File: src/rtl/contador_de_programa_pilha.sv
// contador_de_programa_pilha
// Fetch-stage program counter with an integrated return-address stack.
// The PC advances by STEP each cycle. It supports stall, branch load, call
// (push return address and jump) and return (pop and jump). The overflow
// and underflow flags are sticky until rst.
// Optional feature macro: PC_STACK_WRAP_EN. When it is defined, a call on a
// full stack overwrites the oldest entry. When it is undefined, the return
// address of that call is dropped.
module contador_de_programa_pilha #(
    parameter int WIDTH = 8,
    parameter int STEP  = 4,
    parameter logic [WIDTH-1:0] RESET_PC = '0,
    parameter int DEPTH = 4
) (
    input  logic             clk,
    input  logic             rst,
    input  logic             stall,
    input  logic             branch_en,
    input  logic [WIDTH-1:0] branch_target,
    input  logic             call,
    input  logic             ret,
    output logic [WIDTH-1:0] curr_pc,
    output logic [WIDTH-1:0] next_pc,
    output logic             stack_empty,
    output logic             stack_full,
    output logic             overflow,
    output logic             underflow
);

    localparam int PTR_W = $clog2(DEPTH);
    localparam int CNT_W = PTR_W + 1;

    // wr_ptr points at the slot the next push will write. The top entry
    // sits one slot below it. The pointer wraps naturally because DEPTH is
    // a power of two, and that wrap is what makes the circular overwrite
    // land on the oldest entry.
    logic [WIDTH-1:0] stack_mem [DEPTH];
    logic [PTR_W-1:0] wr_ptr;
    logic [PTR_W-1:0] ptr_next;
    logic [CNT_W-1:0] count;
    logic [CNT_W-1:0] count_next;
    logic [WIDTH-1:0] seq_pc;
    logic [WIDTH-1:0] top_entry;
    logic             is_empty;
    logic             is_full;
    logic             do_pop;
    logic             do_call;
    logic             write_en;

    // Next-PC selection and stack bookkeeping, using the priority order stall > ret > call > branch > increment
    always_comb begin
        seq_pc     = curr_pc + WIDTH'(STEP);
        is_empty   = (count == '0);
        is_full    = (count == CNT_W'(DEPTH));
        top_entry  = stack_mem[wr_ptr - PTR_W'(1)];
        do_pop     = !stall && ret && !is_empty;
        do_call    = !stall && !ret && call;
`ifdef PC_STACK_WRAP_EN
        write_en   = do_call;
`else
        write_en   = do_call && !is_full;
`endif

        next_pc = seq_pc;
        if (stall) begin
            next_pc = curr_pc;
        end else if (ret) begin
            next_pc = is_empty ? seq_pc : top_entry;
        end else if (call || branch_en) begin
            next_pc = branch_target;
        end

        count_next = count;
        ptr_next   = wr_ptr;
        if (do_pop) begin
            count_next = count - CNT_W'(1);
            ptr_next   = wr_ptr - PTR_W'(1);
        end else if (write_en) begin
            ptr_next = wr_ptr + PTR_W'(1);
            if (!is_full) begin
                count_next = count + CNT_W'(1);
            end
        end
    end

    // PC, stack pointer, occupancy flags and sticky error flags
    always_ff @(posedge clk) begin
        if (rst) begin
            curr_pc     <= RESET_PC;
            wr_ptr      <= '0;
            count       <= '0;
            stack_empty <= 1'b1;
            stack_full  <= 1'b0;
            overflow    <= 1'b0;
            underflow   <= 1'b0;
        end else begin
            curr_pc     <= next_pc;
            wr_ptr      <= ptr_next;
            count       <= count_next;
            stack_empty <= (count_next == '0);
            stack_full  <= (count_next == CNT_W'(DEPTH));
            if (do_call && is_full) begin
                overflow <= 1'b1;
            end
            if (!stall && ret && is_empty) begin
                underflow <= 1'b1;
            end
        end
    end

    // Return-address storage; contents are meaningless after reset, so no reset here
    always_ff @(posedge clk) begin
        if (!rst && write_en) begin
            stack_mem[wr_ptr] <= seq_pc;
        end
    end

endmodule

File: config.mk
export PLATFORM = ihp-sg13g2
export DESIGN_NAME = contador_de_programa_pilha
export DESIGN_NICKNAME = d
export VERILOG_FILES = /design/src/rtl/contador_de_programa_pilha.sv
export SDC_FILE = /design/constraint.sdc
export NUM_CORES = 1
export LEC_CHECK = 0
export BUFFER_PORTS_ARGS = -buffer_cell sg13g2_buf_2
export CORE_MARGIN = 20
export CORE_UTILIZATION = 40
export DETAILED_ROUTE_END_ITERATION = 8
export PLACE_DENSITY = 0.69
export SETUP_SLACK_MARGIN = 0.15
export SYNTH_ARGS = -nofsm -noshare
export SYNTH_HDL_FRONTEND = slang
export SYNTH_SLANG_ARGS = --single-unit
File: constraint.sdc
create_clock -name clk -period 1 [get_ports clk]
set_input_delay 0.15 -clock clk [delete_from_list [all_inputs] [get_ports clk]]
set_output_delay 0.15 -clock clk [all_outputs]
set_load 0.01 [all_outputs]
**After elaboration in Yosys (flattened, before gate mapping)**

Memories as Yosys holds them, arrays and structs flattened.
Index checks and enable logic that the tools add are counted.

- Order comparisons: 0
- Mux-type cells: 11
- Shift-type cells: 0
- Reduce and logical (&&, ||, !) cells: 17
- Equality and inequality tests: 2
- $add $sub $neg: 5
- $mul: 0
- Bitwise gates (word level): 0
- Div/mod/pow operators: 0

Operator list:

| operator | number |
|---|---|
| $mux 8 | 4 |
| $mux 3 | 3 |
| $add 8x3->8 const B | 1 |
| $logic_and 1x1->1 | 8 |
| $eq 3x3->1 const B | 2 |
| $logic_not 3->1 | 2 |
| $logic_not 1->1 | 5 |
| $mux 2 | 2 |
| $add 3x1->3 const B | 1 |
| $sub 3x1->3 const B | 1 |
| $add 2x1->2 const B | 1 |
| $mux 1 | 2 |
| $reduce_bool 2->1 | 1 |
| $sub 2x1->2 const B | 1 |
| $logic_or 1x1->1 | 1 |

- Word-level logic and storage cells: 43
- Bits of input ports: 14
- ROM bits: 0
- Memory bits (writable): 32
- Output and inout port bits: 20
- Memories kept: 1
- Bits in latches: 0
- Bits in registers: 17

Memory list:

| memory | words | width | rd ports | clocked after Yosys merged registers in | wr ports | line | source |
|---|---|---|---|---|---|---|---|
| stack_mem | 4 | 8 | 1 | 0 | 1 | 37 | `logic [WIDTH-1:0] stack_mem [DEPTH];` |

**Logic depth before layout (Yosys ltp)**

Gate-level depths: netlist of the first run.

- Depth in word-level cells: 7
- Depth in mapped cells: 7
- Depth with buffers taken out: 5

**Worst setup path after synthesis of the first run**

OpenSTA, ideal clock, no wires.

- Path type: register to output
- Start: register wr_ptr[1]
- End: output next_pc[7]
- Cell stages (with the launch flop): 5
- Setup slack: -3 ps
- Data arrival time: 853 ps
- Required time: 850 ps
- Buffers on the path: 1
- Path through: dfrbpq_1 buf_4 mux4_1 a221oi_1 nand2_1

- Longest elaborated chain between the ends: 5

RTL lines:

| what | line | source |
|---|---|---|
| start, declared | 38 | `logic [PTR_W-1:0] wr_ptr;` |
| start signal, assigned | 98 | `wr_ptr <= ptr_next;` |
| $sub 2x1->2 | 55 | `top_entry = stack_mem[wr_ptr - PTR_W'(1)];` |
| $mem_v2 4x8 | -- |  |
| $mux 8 | 68 | `next_pc = is_empty ? seq_pc : top_entry;` |
| $mux 8 | 67 | `end else if (ret) begin` |
| $mux 8 | 65 | `if (stall) begin` |
| end, declared | 23 | `output logic [WIDTH-1:0] next_pc,` |

No other way between the ends.

**Worst setup path in the final report of the first run**

Ends and elaborated chain as after synthesis.

==> results.md, run 1 <==
- Failing checks: setup timing
- Leftover overflow at the end of global routing: 0
- Launch instance of the worst min-delay path: rst
- # DRC: 0
- DPL Wire Length: 6880 µm
- Layout-stage area growth over the synthesis result: 31.0%
- Area of combinational cells with multiple inputs: 0.00206 mm²
- Post-layout power: 4080 µW
- Clock Tree Buf Depth: 2
- Pins over their slew limit: 0
- Worst r2r dst: curr_pc[3]$_SDFF_PP0_
- Fin crit period: 1300 ps
- Sum of routed wire length over all layers: 8990 µm
- Hold-critical path endpoint: underflow$_SDFFE_PP0P_
- Number of sinks handled by clock tree synthesis: 49
- Sequential cell area: 0.00241 mm²
- Number of register bits inferred by synthesis: 49
- Number of nets in the final layout: 397
- Site row count: 27
- Post-CTS clock slew at the launch and capture registers of the worst setup and hold paths: 50 ps
- Layout Utilization: 55.8%
- Standard cell core area: 0.0110 mm²
- Run status: finished with violations
- Maximum number of pins on one net before global-route repair: 9
- Via count of the first global-routing pass: 2276
- Top cell type's share of synthesized area: 51.1%
- Height of the die: 148 µm
- Post-cts hold buffer count: 0
- Routability congestion estimate: 0.487
- Worst path arrival time: 1150 ps
- Finish-stage setup viols: 42
- Sequential element share of the synthesized area: 51.1%
- Number of cell instances on the worst register-to-register path: 10
- Distinct cell type count after synthesis: 34
- Type of origin of the critical path: flip-flop
- Max_slew headroom: 90.3%
- Critical Path Sink Type: output pin
- Setup Skew: 7.90 ps
- Vias per cell: 5.39
- Starting DRC count in detailed routing: 72
- Register-to-Register Setup Slack: -240 ps
- CTS H-tree lvls: 3
- Fraction of final layout cells sized beyond drive strength 1: 27.1%
- Lkg Pwr: 0.339 µW
- Number of antenna violations at the first check in global routing: 0
- Synthesized area: 0.00469 mm²
- CTS Root Cell: sg13g2_buf_4
- Total CTS buffers: 9
- Vias: 2092
- Synthesized netlist cell count: 225
- Width of the die: 148 µm
- Max rail drop VDD: 6.73 mV
- Type of the most critical hold path: input port to flip-flop
- Min setup slack post-route: -304 ps
- Max-Cap Viols: 0
- Critical path class: flip-flop to output pin
- Number of top-level pins: 34
- Unrepaired setup endpoints after global routing: yes
- Hold depth: 3
- Count of fill cells added during filler insertion: 606
- Clock tree from TritonCTS: built
- Final Cycle Share: 130%
- Top area cells in the synthesized netlist: sg13g2_dfrbpq_1, sg13g2_mux2_1, sg13g2_mux4_1, sg13g2_a22oi_1, sg13g2_a21oi_1
- Wire length of the first global-routing pass: 14000 µm
- Mean routed wirelength per cell: 23.2 µm
- Origin of the worst setup path: wr_ptr[1]$_SDFFE_PP0P_
- Data required time of the worst path: 850 ps
- Latest clock arrival within the worst-skew pair: 240 ps
- Final Hold Violating Endpoints: 0
- Fmax: 0.767 GHz
- Tightest Pin Transition: 243 ps
- Ant diodes: 0
- GR Util All Layers: 5.79%
- First-pass DRT Iterations: 4
- Number of warnings reported in the yosys synthesis log: 1
- Count of nets left with antenna violations after detail routing: 0
- Worst-path maximum fanout: 4
- Tap Cells: 0
- Top cell type by total area after synthesis: sg13g2_dfrbpq_1
- Beginning of the worst register-to-register path: wr_ptr[1]$_SDFFE_PP0P_
- Power Density: 664 mW/mm²
- IO Port Bufs: 33
- Die area: 0.0220 mm²
- Pins over their fanout limit: 0
- Average cell area after synthesis: 20.9 µm²
- Effective utilization at floorplan: 42.6%
-- critical path, cell delays in order, from the launching register on --
cell and delay [ps]:
sg13g2_dfrbpq_2 220, sg13g2_mux4_1 250, sg13g2_a221oi_1 250, sg13g2_nand2_1 100, sg13g2_buf_2 100
-- sequential cells by signal, summed over array words and instances, names as in the netlist --
signal       flops
count            3
underflow        1
stack_empty      1
curr_pc          8
stack_mem       32
stack_full       1
overflow         1
wr_ptr           2
-- through the flow --
step / cell area (µm²) / setup TNS (ps) / worst slack [ps] / std cells / hold WS (ps)
final: 6150 / -3020 / -304 / 388 / 134
after global routing: 6150 / -6020 / -354 / 388 / 140
after detailed placement: 5740 / -3310 / -112 / 358 / 277
after CTS: 5990 / -2560 / -292 / 380 / 126
after global placement: 5740 / -2320 / -105 / 358 / 272
after floorplan: 5090 / 0 / 28.0 / 273 / 203
-- metal layers --
layer | part of all wire, % | vias to the layer above | routed length (µm) | global-route usage (%)
Metal5 | 0.067 | - | 6 | 0
Metal4 | 1.6 | 3 | 148 | 0
Metal3 | 42 | 25 | 3770 | 8.98
Metal2 | 56 | 944 | 5070 | 14.9
Metal1 | - | 1120 | - | -
-- synthesized netlist by cell type, drive strengths merged --
cell	n
o21ai	8
nor2b	12
or3	3
mux4	8
or2	1
inv	9
mux2	32
xnor2	4
nor3	5
nand3	5
dfrbpq	49
a221oi	1
nand4	4
tiehi	1
buf	17
xor2	2
and2	2
and3	1
nand2	19
nor2	10
and4	2
nor4	2
a22oi	13
a21oi	15
-- worst max path at each step --
stage,slack (ps),endpoint
after floorplan,30,next_pc[7]
after global placement,-100,stack_mem[1][5]$_DFFE_PP_
after detailed placement,-110,stack_mem[2][7]$_DFFE_PP_
after CTS,-290,next_pc[7]
after global routing,-350,next_pc[2]
final,-300,next_pc[7]
-- repair_timing --
item	CTS	global route
setup buffers	6	8
gates resized for setup	11	24
pin swaps	8	10
endpoints found under the setup margin	56	57
endpoints found under the hold margin	0	0
-- cell families after synthesis --
family	count (synthesis)	synth area share [%]
mux	40	18.9
compound gates	37	7.76
other cells	1	0.155
simple gates	66	13.5
buf+inv	26	6.69
xor+xnor	6	1.86
flops	49	51.1
-- power breakdown --
group / total, µW / switching [µW] / internal, µW
combinational: 454 / 215 / 239
sequential: 2830 / 40.9 / 2790
clock: 799 / 446 / 353
total: 4080 / 702 / 3380
-- cell type report --
| class | instances | area share [%] |
|---|---|---|
| repair buffers | 116 | 18.0 |
| tie cells | 49 | 5.78 |
| clock inverters | 7 | 0.619 |
| multi-input cells | 149 | 33.5 |
| inverters | 9 | 0.826 |
| clock buffers | 9 | 2.12 |
| flip-flops and latches | 49 | 39.2 |
-- cell usage in the layout (no fill, tap or decap), drive strengths merged, types with 10 or more instances in the layout --
cell / count
a22oi: 13
nor2: 10
inv: 16
dfrbpq: 49
a21oi: 15
nand2: 19
tiehi: 49
buf: 125
mux2: 32
nor2b: 12
No activity file was read; power rests on OpenSTA's default activity.
==> run 2, diff against run 1 <==
--- a/config.mk
+++ b/config.mk
@@ -6,10 +6,12 @@
 export NUM_CORES = 1
 export LEC_CHECK = 0
 export BUFFER_PORTS_ARGS = -buffer_cell sg13g2_buf_2
+export CORE_ASPECT_RATIO = 1.2
 export CORE_MARGIN = 20
 export CORE_UTILIZATION = 40
+export CTS_CLUSTER_DIAMETER = 150
 export DETAILED_ROUTE_END_ITERATION = 8
-export PLACE_DENSITY = 0.69
+export PLACE_DENSITY = 0.66
 export SETUP_SLACK_MARGIN = 0.15
 export SYNTH_ARGS = -nofsm -noshare
 export SYNTH_HDL_FRONTEND = slang
==> constraint.sdc (replaced) <==
create_clock -name clk -period 1.2 [get_ports clk]
set_input_delay 0.18 -clock clk [delete_from_list [all_inputs] [get_ports clk]]
set_output_delay 0.18 -clock clk [all_outputs]
set_load 0.01 [all_outputs]
==> run 2 against run 1 <==
  * The flow still finishes with violations (setup timing)
  * Highest routed layer is now Metal4
  * Total power fell by 17%
  * Register-to-register slack better by 190 ps
  * First-iteration DRC count increased by 36%
  * Critical path type unchanged
  * Die area increased by 0.17%
  * Combinational power decreased by 23%
==> results.md, run 2 (synthesis gave the netlist of run 1 again) <==
- Run status: finished with violations
- Max-Cap Viols: 0 (unchanged)
- Final Cycle Share: 108%
- Number of antenna violations at the first check in global routing: 0 (unchanged)
- Lkg Pwr: 0.356 µW (+5.1%)
- Height of the die: 159 µm (+7.0%)
- Sum of buffers and inverters on the critical path: 2 (+1)
- Number of flip-flops under the largest register name: 32 (unchanged)
- Sequential cell area: 0.00241 mm² (unchanged)
- Worst-path maximum fanout: 8 (+4)
- First-pass DRT Iterations: 4 (unchanged)
- Hold-critical path endpoint: curr_pc[1]$_SDFF_PP0_
- Number of nets in the final layout: 384 (-3.3%)
- Metal2 wire length: 5070 µm (about the same)
- Fin crit period: 1300 ps
- Register ranked first by flip-flop count: stack_mem
- DPL Wire Length: 6730 µm (-2.2%)
- Leftover overflow at the end of global routing: 0 (unchanged)
- Launch instance of the worst min-delay path: branch_target[1]
- Total length of routed Metal4 wires: 182 µm (+23%)
- Tightest Pin Transition: 285 ps (+41.4 ps)
- Number of sinks handled by clock tree synthesis: 49 (unchanged)
- Worst r2r dst: curr_pc[4]$_SDFF_PP0_
- Sum of routed wire length over all layers: 9010 µm (+0.26%)
- Commonest non-fill, non-tap cells in the layout: sg13g2_buf_1, sg13g2_tiehi, sg13g2_dfrbpq_1, sg13g2_buf_2, sg13g2_mux2_1
- Internal power component: 2800 µW (-17%)
- CTS H-tree lvls: 3 (unchanged)
- Critical Path Sink Type: output pin
- Wire length of the first global-routing pass: 14000 µm (-0.26%)
- Number of top-level pins: 34 (unchanged)
- Type of origin of the critical path: flip-flop
- # DRC: 0 (unchanged)
- Latest clock arrival within the worst-skew pair: 230 ps (about the same)
- Starting DRC count in detailed routing: 98 (+36%)
- Clock Tree Buf Depth: 2 (unchanged)
- Regs by FF count: stack_mem x32, curr_pc x8, count x3
- Die area: 0.0220 mm² (+0.17%)
- Ant diodes: 0 (unchanged)
- CTS Root Cell: sg13g2_buf_4
- Mean routed wirelength per cell: 24.0 µm (+3.7%)
- Final Hold Violating Endpoints: 0 (unchanged)
- Filler-free cell count of the finished design: 375 (-3.4%)
- Vias: 2006 (-4.1%)
- Beginning of the worst register-to-register path: count[2]$_SDFF_PP0_
- Vias per cell: 5.35 (-0.79%)
- Via count of the first global-routing pass: 2138 (-6.1%)
- IO Port Bufs: 33 (unchanged)
- Register-to-Register Setup Slack: -50 ps (+190 ps)
- Chain of cells forming the critical path: buf_8 -> mux4_1 -> a22oi_1 -> nand3_1 -> buf_2
- Setup slack after placement: -33.4 ps (+78.7 ps)
- Max rail drop VDD: 2.76 mV (-59%)
- Unrepaired setup endpoints after global routing: yes
- Routability congestion estimate: 0.499 (+2.3%)
- Kind of cell adding the most delay to the critical path: multiplexers
- Critical path class: flip-flop to output pin
- Count of nets left with antenna violations after detail routing: 0 (unchanged)
- Psw: 586 µW (-17%)
- Data required time of the worst path: 1020 ps (+170 ps)
- Effective utilization at floorplan: 42.1% (-0.52 points)
- Post-CTS clock slew at the launch and capture registers of the worst setup and hold paths: 50 ps (about the same)
- Finish-stage setup viols: 10 (-76%)
- Cells after DPL: 329 (-8.1%)
- Uppermost routed layer: Metal4
- Sequential cell fraction of total power: 69.7% (+0.4 points)
- Part of the power in combinational logic: 10.3% (-0.8 points)
- Area of combinational cells with multiple inputs: 0.00200 mm² (-2.6%)
- Pins over their slew limit: 0 (unchanged)
- Hold depth: 3 (unchanged)
- Clock tree from TritonCTS: built
- Standard cell with the maximum stage delay on the critical path: sg13g2_mux4_1
- Metal3 wirelength from detailed routing: 3760 µm (-0.19%)
- Width of the die: 139 µm (-6.4%)
- Number of cell instances on the worst register-to-register path: 10 (unchanged)
- Fraction of final layout cells sized beyond drive strength 1: 21.6% (-5.5 points)
- Tap Cells: 0 (unchanged)
- Leading cell type in the layout, fill and taps excluded: sg13g2_buf_1
- Setup Skew: 7.96 ps (+0.0665 ps)
- Power Density: 575 mW/mm² (-13%)
- GR Util All Layers: 5.67% (-0.13 points)
- Min setup slack post-route: -96.8 ps (+207 ps)
- Maximum number of pins on one net before global-route repair: 9 (unchanged)
- Max_slew headroom: 88.6% (-1.7 points)
- Power share of the clock group: 19.9% (+0.3 points)
- Origin of the worst setup path: wr_ptr[0]$_SDFFE_PP0P_
- Count of fill cells added during filler insertion: 639 (+5.4%)
- Pins over their fanout limit: 0 (unchanged)
- Maximum cell stage delay along the critical path: 230 ps (-20 ps)
- Layout-stage area growth over the synthesis result: 25.4%
- Standard cell core area: 0.0112 mm² (+1.2%)
- Site row count: 30 (+11%)
- Fmax: 0.771 GHz
- Worst path arrival time: 1120 ps (-30 ps)
- Switching power as a share of total power: 17.3% (+0.13 points)
- Total CTS buffers: 9 (unchanged)
- Failing checks: setup timing
- Type of the most critical hold path: input port to flip-flop
[run 2: cell types whose count changed in the layout (fill, tap and decap cells not counted), moves of 2 or more]
cell            previous run  this run
sg13g2_nor2b_1             7         9
sg13g2_a21oi_1             6        12
sg13g2_buf_4              18        12
sg13g2_buf_2              47        43
sg13g2_a21oi_2             9         3
sg13g2_nor2b_2             5         3
sg13g2_buf_8               7         3
[run 2: routing by layer]
metal	global-route usage [%]	vias to the layer above
Metal5	0	-
Metal2	14.4	880
Metal4	0.207	0
Metal3	8.70	25
Metal1	-	1101
[run 2: what timing repair did]
item,4_1_cts,5_1_grt
hold buffers,0,0
gates resized for setup,17,8
endpoints found under the setup margin,31,48
setup buffers,25,5
pin swaps,13,6
[run 2: area by class of cell]
class / instances / share of cell area (%)
clock buffer: 9 / 2.22
multi-input combinational: 149 / 34.1
timing repair buffer: 103 / 15.2
tie: 49 / 6.04
clock inverter: 7 / 0.647
sequential: 49 / 41.0
inverter: 9 / 0.863
[run 2: worst max-delay path by stage]
stage	cells after the start	slack, ps	to
finish	5	-100	next_pc[2]
global placement	7	30	next_pc[6]
floorplan	4	170	next_pc[7]
detailed placement	5	-30	stack_mem[2][3]$_DFFE_PP_
global route	5	-210	next_pc[7]
CTS	6	-120	next_pc[6]
[run 2: power by group through the flow]
stage	clock (µW)	sequential [µW]	combinational (µW)
6_report	674	2360	350
3_3_place_gp	0	2390	314
5_1_grt	760	2360	382
4_1_cts	703	2360	340
3_5_place_dp	0	2390	319
2_1_floorplan	0	2380	222
[run 2: stage by stage]
step | TNS, ps | total power (µW) | utilization, % | hold WS (ps) | instance area (µm²)
finish | -717 | 3380 | 52.8 | 142 | 5890
global placement | 0 | 2700 | 48.4 | 275 | 5410
global route | -1830 | 3500 | 52.8 | 122 | 5890
detailed placement | -139 | 2710 | 48.4 | 275 | 5410
CTS | -859 | 3400 | 52.1 | 125 | 5820
floorplan | 0 | 2600 | - | 233 | 5040
[run 2: tightest hold or removal path, delay by kind of cell]
family,cells,cell delay [ps]
AO/OA/AOI/OAI,1,60
buffers and inverters,1,60
AND/OR/NAND/NOR,1,40
==> run 3, diff against run 2 <==
--- a/config.mk
+++ b/config.mk
@@ -8,10 +8,11 @@
 export BUFFER_PORTS_ARGS = -buffer_cell sg13g2_buf_2
 export CORE_ASPECT_RATIO = 1.2
 export CORE_MARGIN = 20
-export CORE_UTILIZATION = 40
+export CORE_UTILIZATION = 55
 export CTS_CLUSTER_DIAMETER = 150
 export DETAILED_ROUTE_END_ITERATION = 8
-export PLACE_DENSITY = 0.66
+export PLACE_DENSITY = 0.85
+export RECOVER_POWER = 25
 export SETUP_SLACK_MARGIN = 0.15
 export SYNTH_ARGS = -nofsm -noshare
 export SYNTH_HDL_FRONTEND = slang
==> run 3 against run 2 <==
  * Combinational power shrank 6.0%
  * Die area shrank 20%
  * Via count grew 2.2%
  * Worst setup slack lost 21 ps
  * Global-route usage grew 1.5 points
  * Maximum frequency shrank 1.6%
  * Total power shrank 0.54%
  * Critical path type unchanged
  * Non-clock buffer count shrank 22
  * Critical path depth grew 2
  * The flow still finishes with violations (setup timing)
==> results.md, run 3 (synthesis gave the netlist of run 1 again) <==
- Critical Path Sink Type: output pin
- Area of combinational cells with multiple inputs: 0.00198 mm² (-1.4%)
- # DRC: 0 (unchanged)
- Worst-path maximum fanout: 5 (-3)
- Part of the power in combinational logic: 9.8% (-0.5 points)
- CTS H-tree lvls: 3 (unchanged)
- Pins over their fanout limit: 0 (unchanged)
- Vias per cell: 5.81 (+8.6%)
- Internal power component: 2780 µW (-0.48%)
- Number of top-level pins: 34 (unchanged)
- Filler-free cell count of the finished design: 353 (-5.9%)
- Data required time of the worst path: 1020 ps (about the same)
- Post-layout power: 3360 µW (-0.54%)
- Leftover overflow at the end of global routing: 0 (unchanged)
- Power Density: 589 mW/mm² (+2.6%)
- Vias: 2051 (+2.2%)
- Layout-stage area growth over the synthesis result: 21.6%
- Max rail drop VDD: 4.54 mV (+64%)
- Failing checks: setup timing
- Type of origin of the critical path: flip-flop
- Final Cycle Share: 110% (+1.8 points)
- Critical path class: flip-flop to output pin
- Routability congestion estimate: 0.487 (-2.4%)
- Maximum number of pins on one net before global-route repair: 9 (unchanged)
- Standard cell core area: 0.00826 mm² (-26%)
- Die area: 0.0176 mm² (-20%)
- Lkg Pwr: 0.194 µW (-46%)
- Effective utilization at floorplan: 56.9% (+15 points)
- Number of antenna violations at the first check in global routing: 0 (unchanged)
- Number of sinks handled by clock tree synthesis: 49 (unchanged)
- Pins over their slew limit: 0 (unchanged)
- Leading cell type in the layout, fill and taps excluded: sg13g2_tiehi
- Sequential cell fraction of total power: 70.3% (+0.6 points)
- Regs by FF count: stack_mem x32, curr_pc x8, count x3
- Count of nets left with antenna violations after detail routing: 0 (unchanged)
- Fin crit period: 1320 ps (+21.5 ps)
- Kind of cell adding the most delay to the critical path: simple AND/OR/NAND/NOR gates
- CP dominant cell by count: sg13g2_nand2_1
- Final Hold Violating Endpoints: 0 (unchanged)
- Commonest non-fill, non-tap cells in the layout: sg13g2_tiehi, sg13g2_dfrbpq_1, sg13g2_buf_1, sg13g2_mux2_1, sg13g2_buf_2
- TNS Setup: -734 ps (-16.7 ps)
- Max_slew headroom: 87.2% (-1.4 points)
- Chain of cells forming the critical path: nand4_1 -> buf_4 -> nor2_2 -> xor2_1 -> nand2_1 -> nand2_1 -> buf_2
- Latest clock arrival within the worst-skew pair: 240 ps (about the same)
- Post-CTS clock slew at the launch and capture registers of the worst setup and hold paths: 50 ps (about the same)
- Mean routed wirelength per cell: 25.3 µm (+5.2%)
- First-pass DRT Iterations: 4 (unchanged)
- Max-Cap Viols: 0 (unchanged)
- Switching power as a share of total power: 17.3% (-0.047 points)
- Ant diodes: 0 (unchanged)
- Number of nets in the final layout: 362 (-5.7%)
- Tightest Pin Transition: 321 ps (+35.8 ps)
- Standard cell with the maximum stage delay on the critical path: sg13g2_dfrbpq_2
- Register ranked first by flip-flop count: stack_mem
- CTS Root Cell: sg13g2_buf_4
- Fraction of final layout cells sized beyond drive strength 1: 19.0% (-2.6 points)
- Unrepaired setup endpoints after global routing: yes
- Worst path arrival time: 1140 ps (+20 ps)
- Setup Skew: 8.16 ps (+0.197 ps)
- Count of fill cells added during filler insertion: 379 (-41%)
- Sequential cell area: 0.00241 mm² (about the same)
- Wire length of the first global-routing pass: 13500 µm (-3.6%)
- Min setup slack post-route: -118 ps (-21.5 ps)
- Type of the most critical hold path: input port to flip-flop
- Sum of buffers and inverters on the critical path: 2 (unchanged)
- Starting DRC count in detailed routing: 157 (+60%)
- Via count of the first global-routing pass: 2013 (-5.8%)
- IO Port Bufs: 33 (unchanged)
- Power share of the clock group: 19.9% (about the same)
- Height of the die: 141 µm (-11%)
- Clock Tree Buf Depth: 2 (unchanged)
- Fmax: 0.759 GHz (-1.6%)
- Width of the die: 124 µm (-10%)
- DPL Wire Length: 6690 µm (-0.59%)
- Total CTS buffers: 9 (unchanged)
- Maximum cell stage delay along the critical path: 230 ps (about the same)
- Run status: finished with violations
- Psw: 581 µW (-0.81%)
- GR Util All Layers: 7.15% (+1.5 points)
- Clock tree from TritonCTS: built
- Sum of routed wire length over all layers: 8920 µm (-1.0%)
- Number of flip-flops under the largest register name: 32 (unchanged)
- Tap Cells: 0 (unchanged)
- Finish-stage setup viols: 8 (-2)
- Cells after DPL: 325 (-1.2%)
- Site row count: 26 (-13%)
run 3: final timing paths:
check,start,end,slack [ps],cells after the start
worst max-delay path,curr_pc[2]$_SDFF_PP0_,next_pc[7],-120,7
worst max register to register,count[1]$_SDFF_PP0_,stack_full$_SDFF_PP0_,100,7
worst min register to register,underflow$_SDFFE_PP0P_,underflow$_SDFFE_PP0P_,290,2
worst min-delay path,rst,count[2]$_SDFF_PP0_,140,2
run 3: layout make-up:
class | instances | share of cell area, %
Timing Repair Buffer | 81 | 13.0
Sequential cell | 49 | 42.3
Tie cell | 49 | 6.23
Clock inverter | 7 | 0.667
Clock buffer | 9 | 2.29
Multi-Input combinational cell | 149 | 34.6
Inverter | 9 | 0.890
run 3: repair_timing:
action | in CTS | in global routing
setup endpoints to repair | 35 | 44
pin swaps | 13 | 8
gates resized for setup | 16 | 8
hold buffers | 0 | 0
gates cloned | 0 | 0
setup buffers | 11 | 1
run 3: per-layer routing:
metal,vias to the layer above,routed length (µm),global-route usage (%)
Metal1,1054,-,-
Metal2,934,4990,20.5
Metal3,61,3450,9.19
Metal4,2,469,0.601
Metal5,-,15,0
run 3: per-stage QoR:
stage | cell area, µm² | setup slack, ps | hold WS [ps] | utilization (%)
after floorplan | 5040 | 167 | 233 | -
after global placement | 5380 | 25.8 | 275 | 65.1
after detailed placement | 5380 | 12.4 | 279 | 65.1
after CTS | 5700 | -121 | 97.2 | 69.0
after global routing | 5710 | -237 | 115 | 69.2
final | 5710 | -118 | 138 | 69.2
run 3: power groups by stage:
stage / registers, µW / clock network, µW / logic [µW]
after global placement: 2390 / 0 / 302
after CTS: 2360 / 683 / 322
final: 2370 / 670 / 329
after detailed placement: 2390 / 0 / 309
after floorplan: 2380 / 0 / 222
after global routing: 2370 / 747 / 359
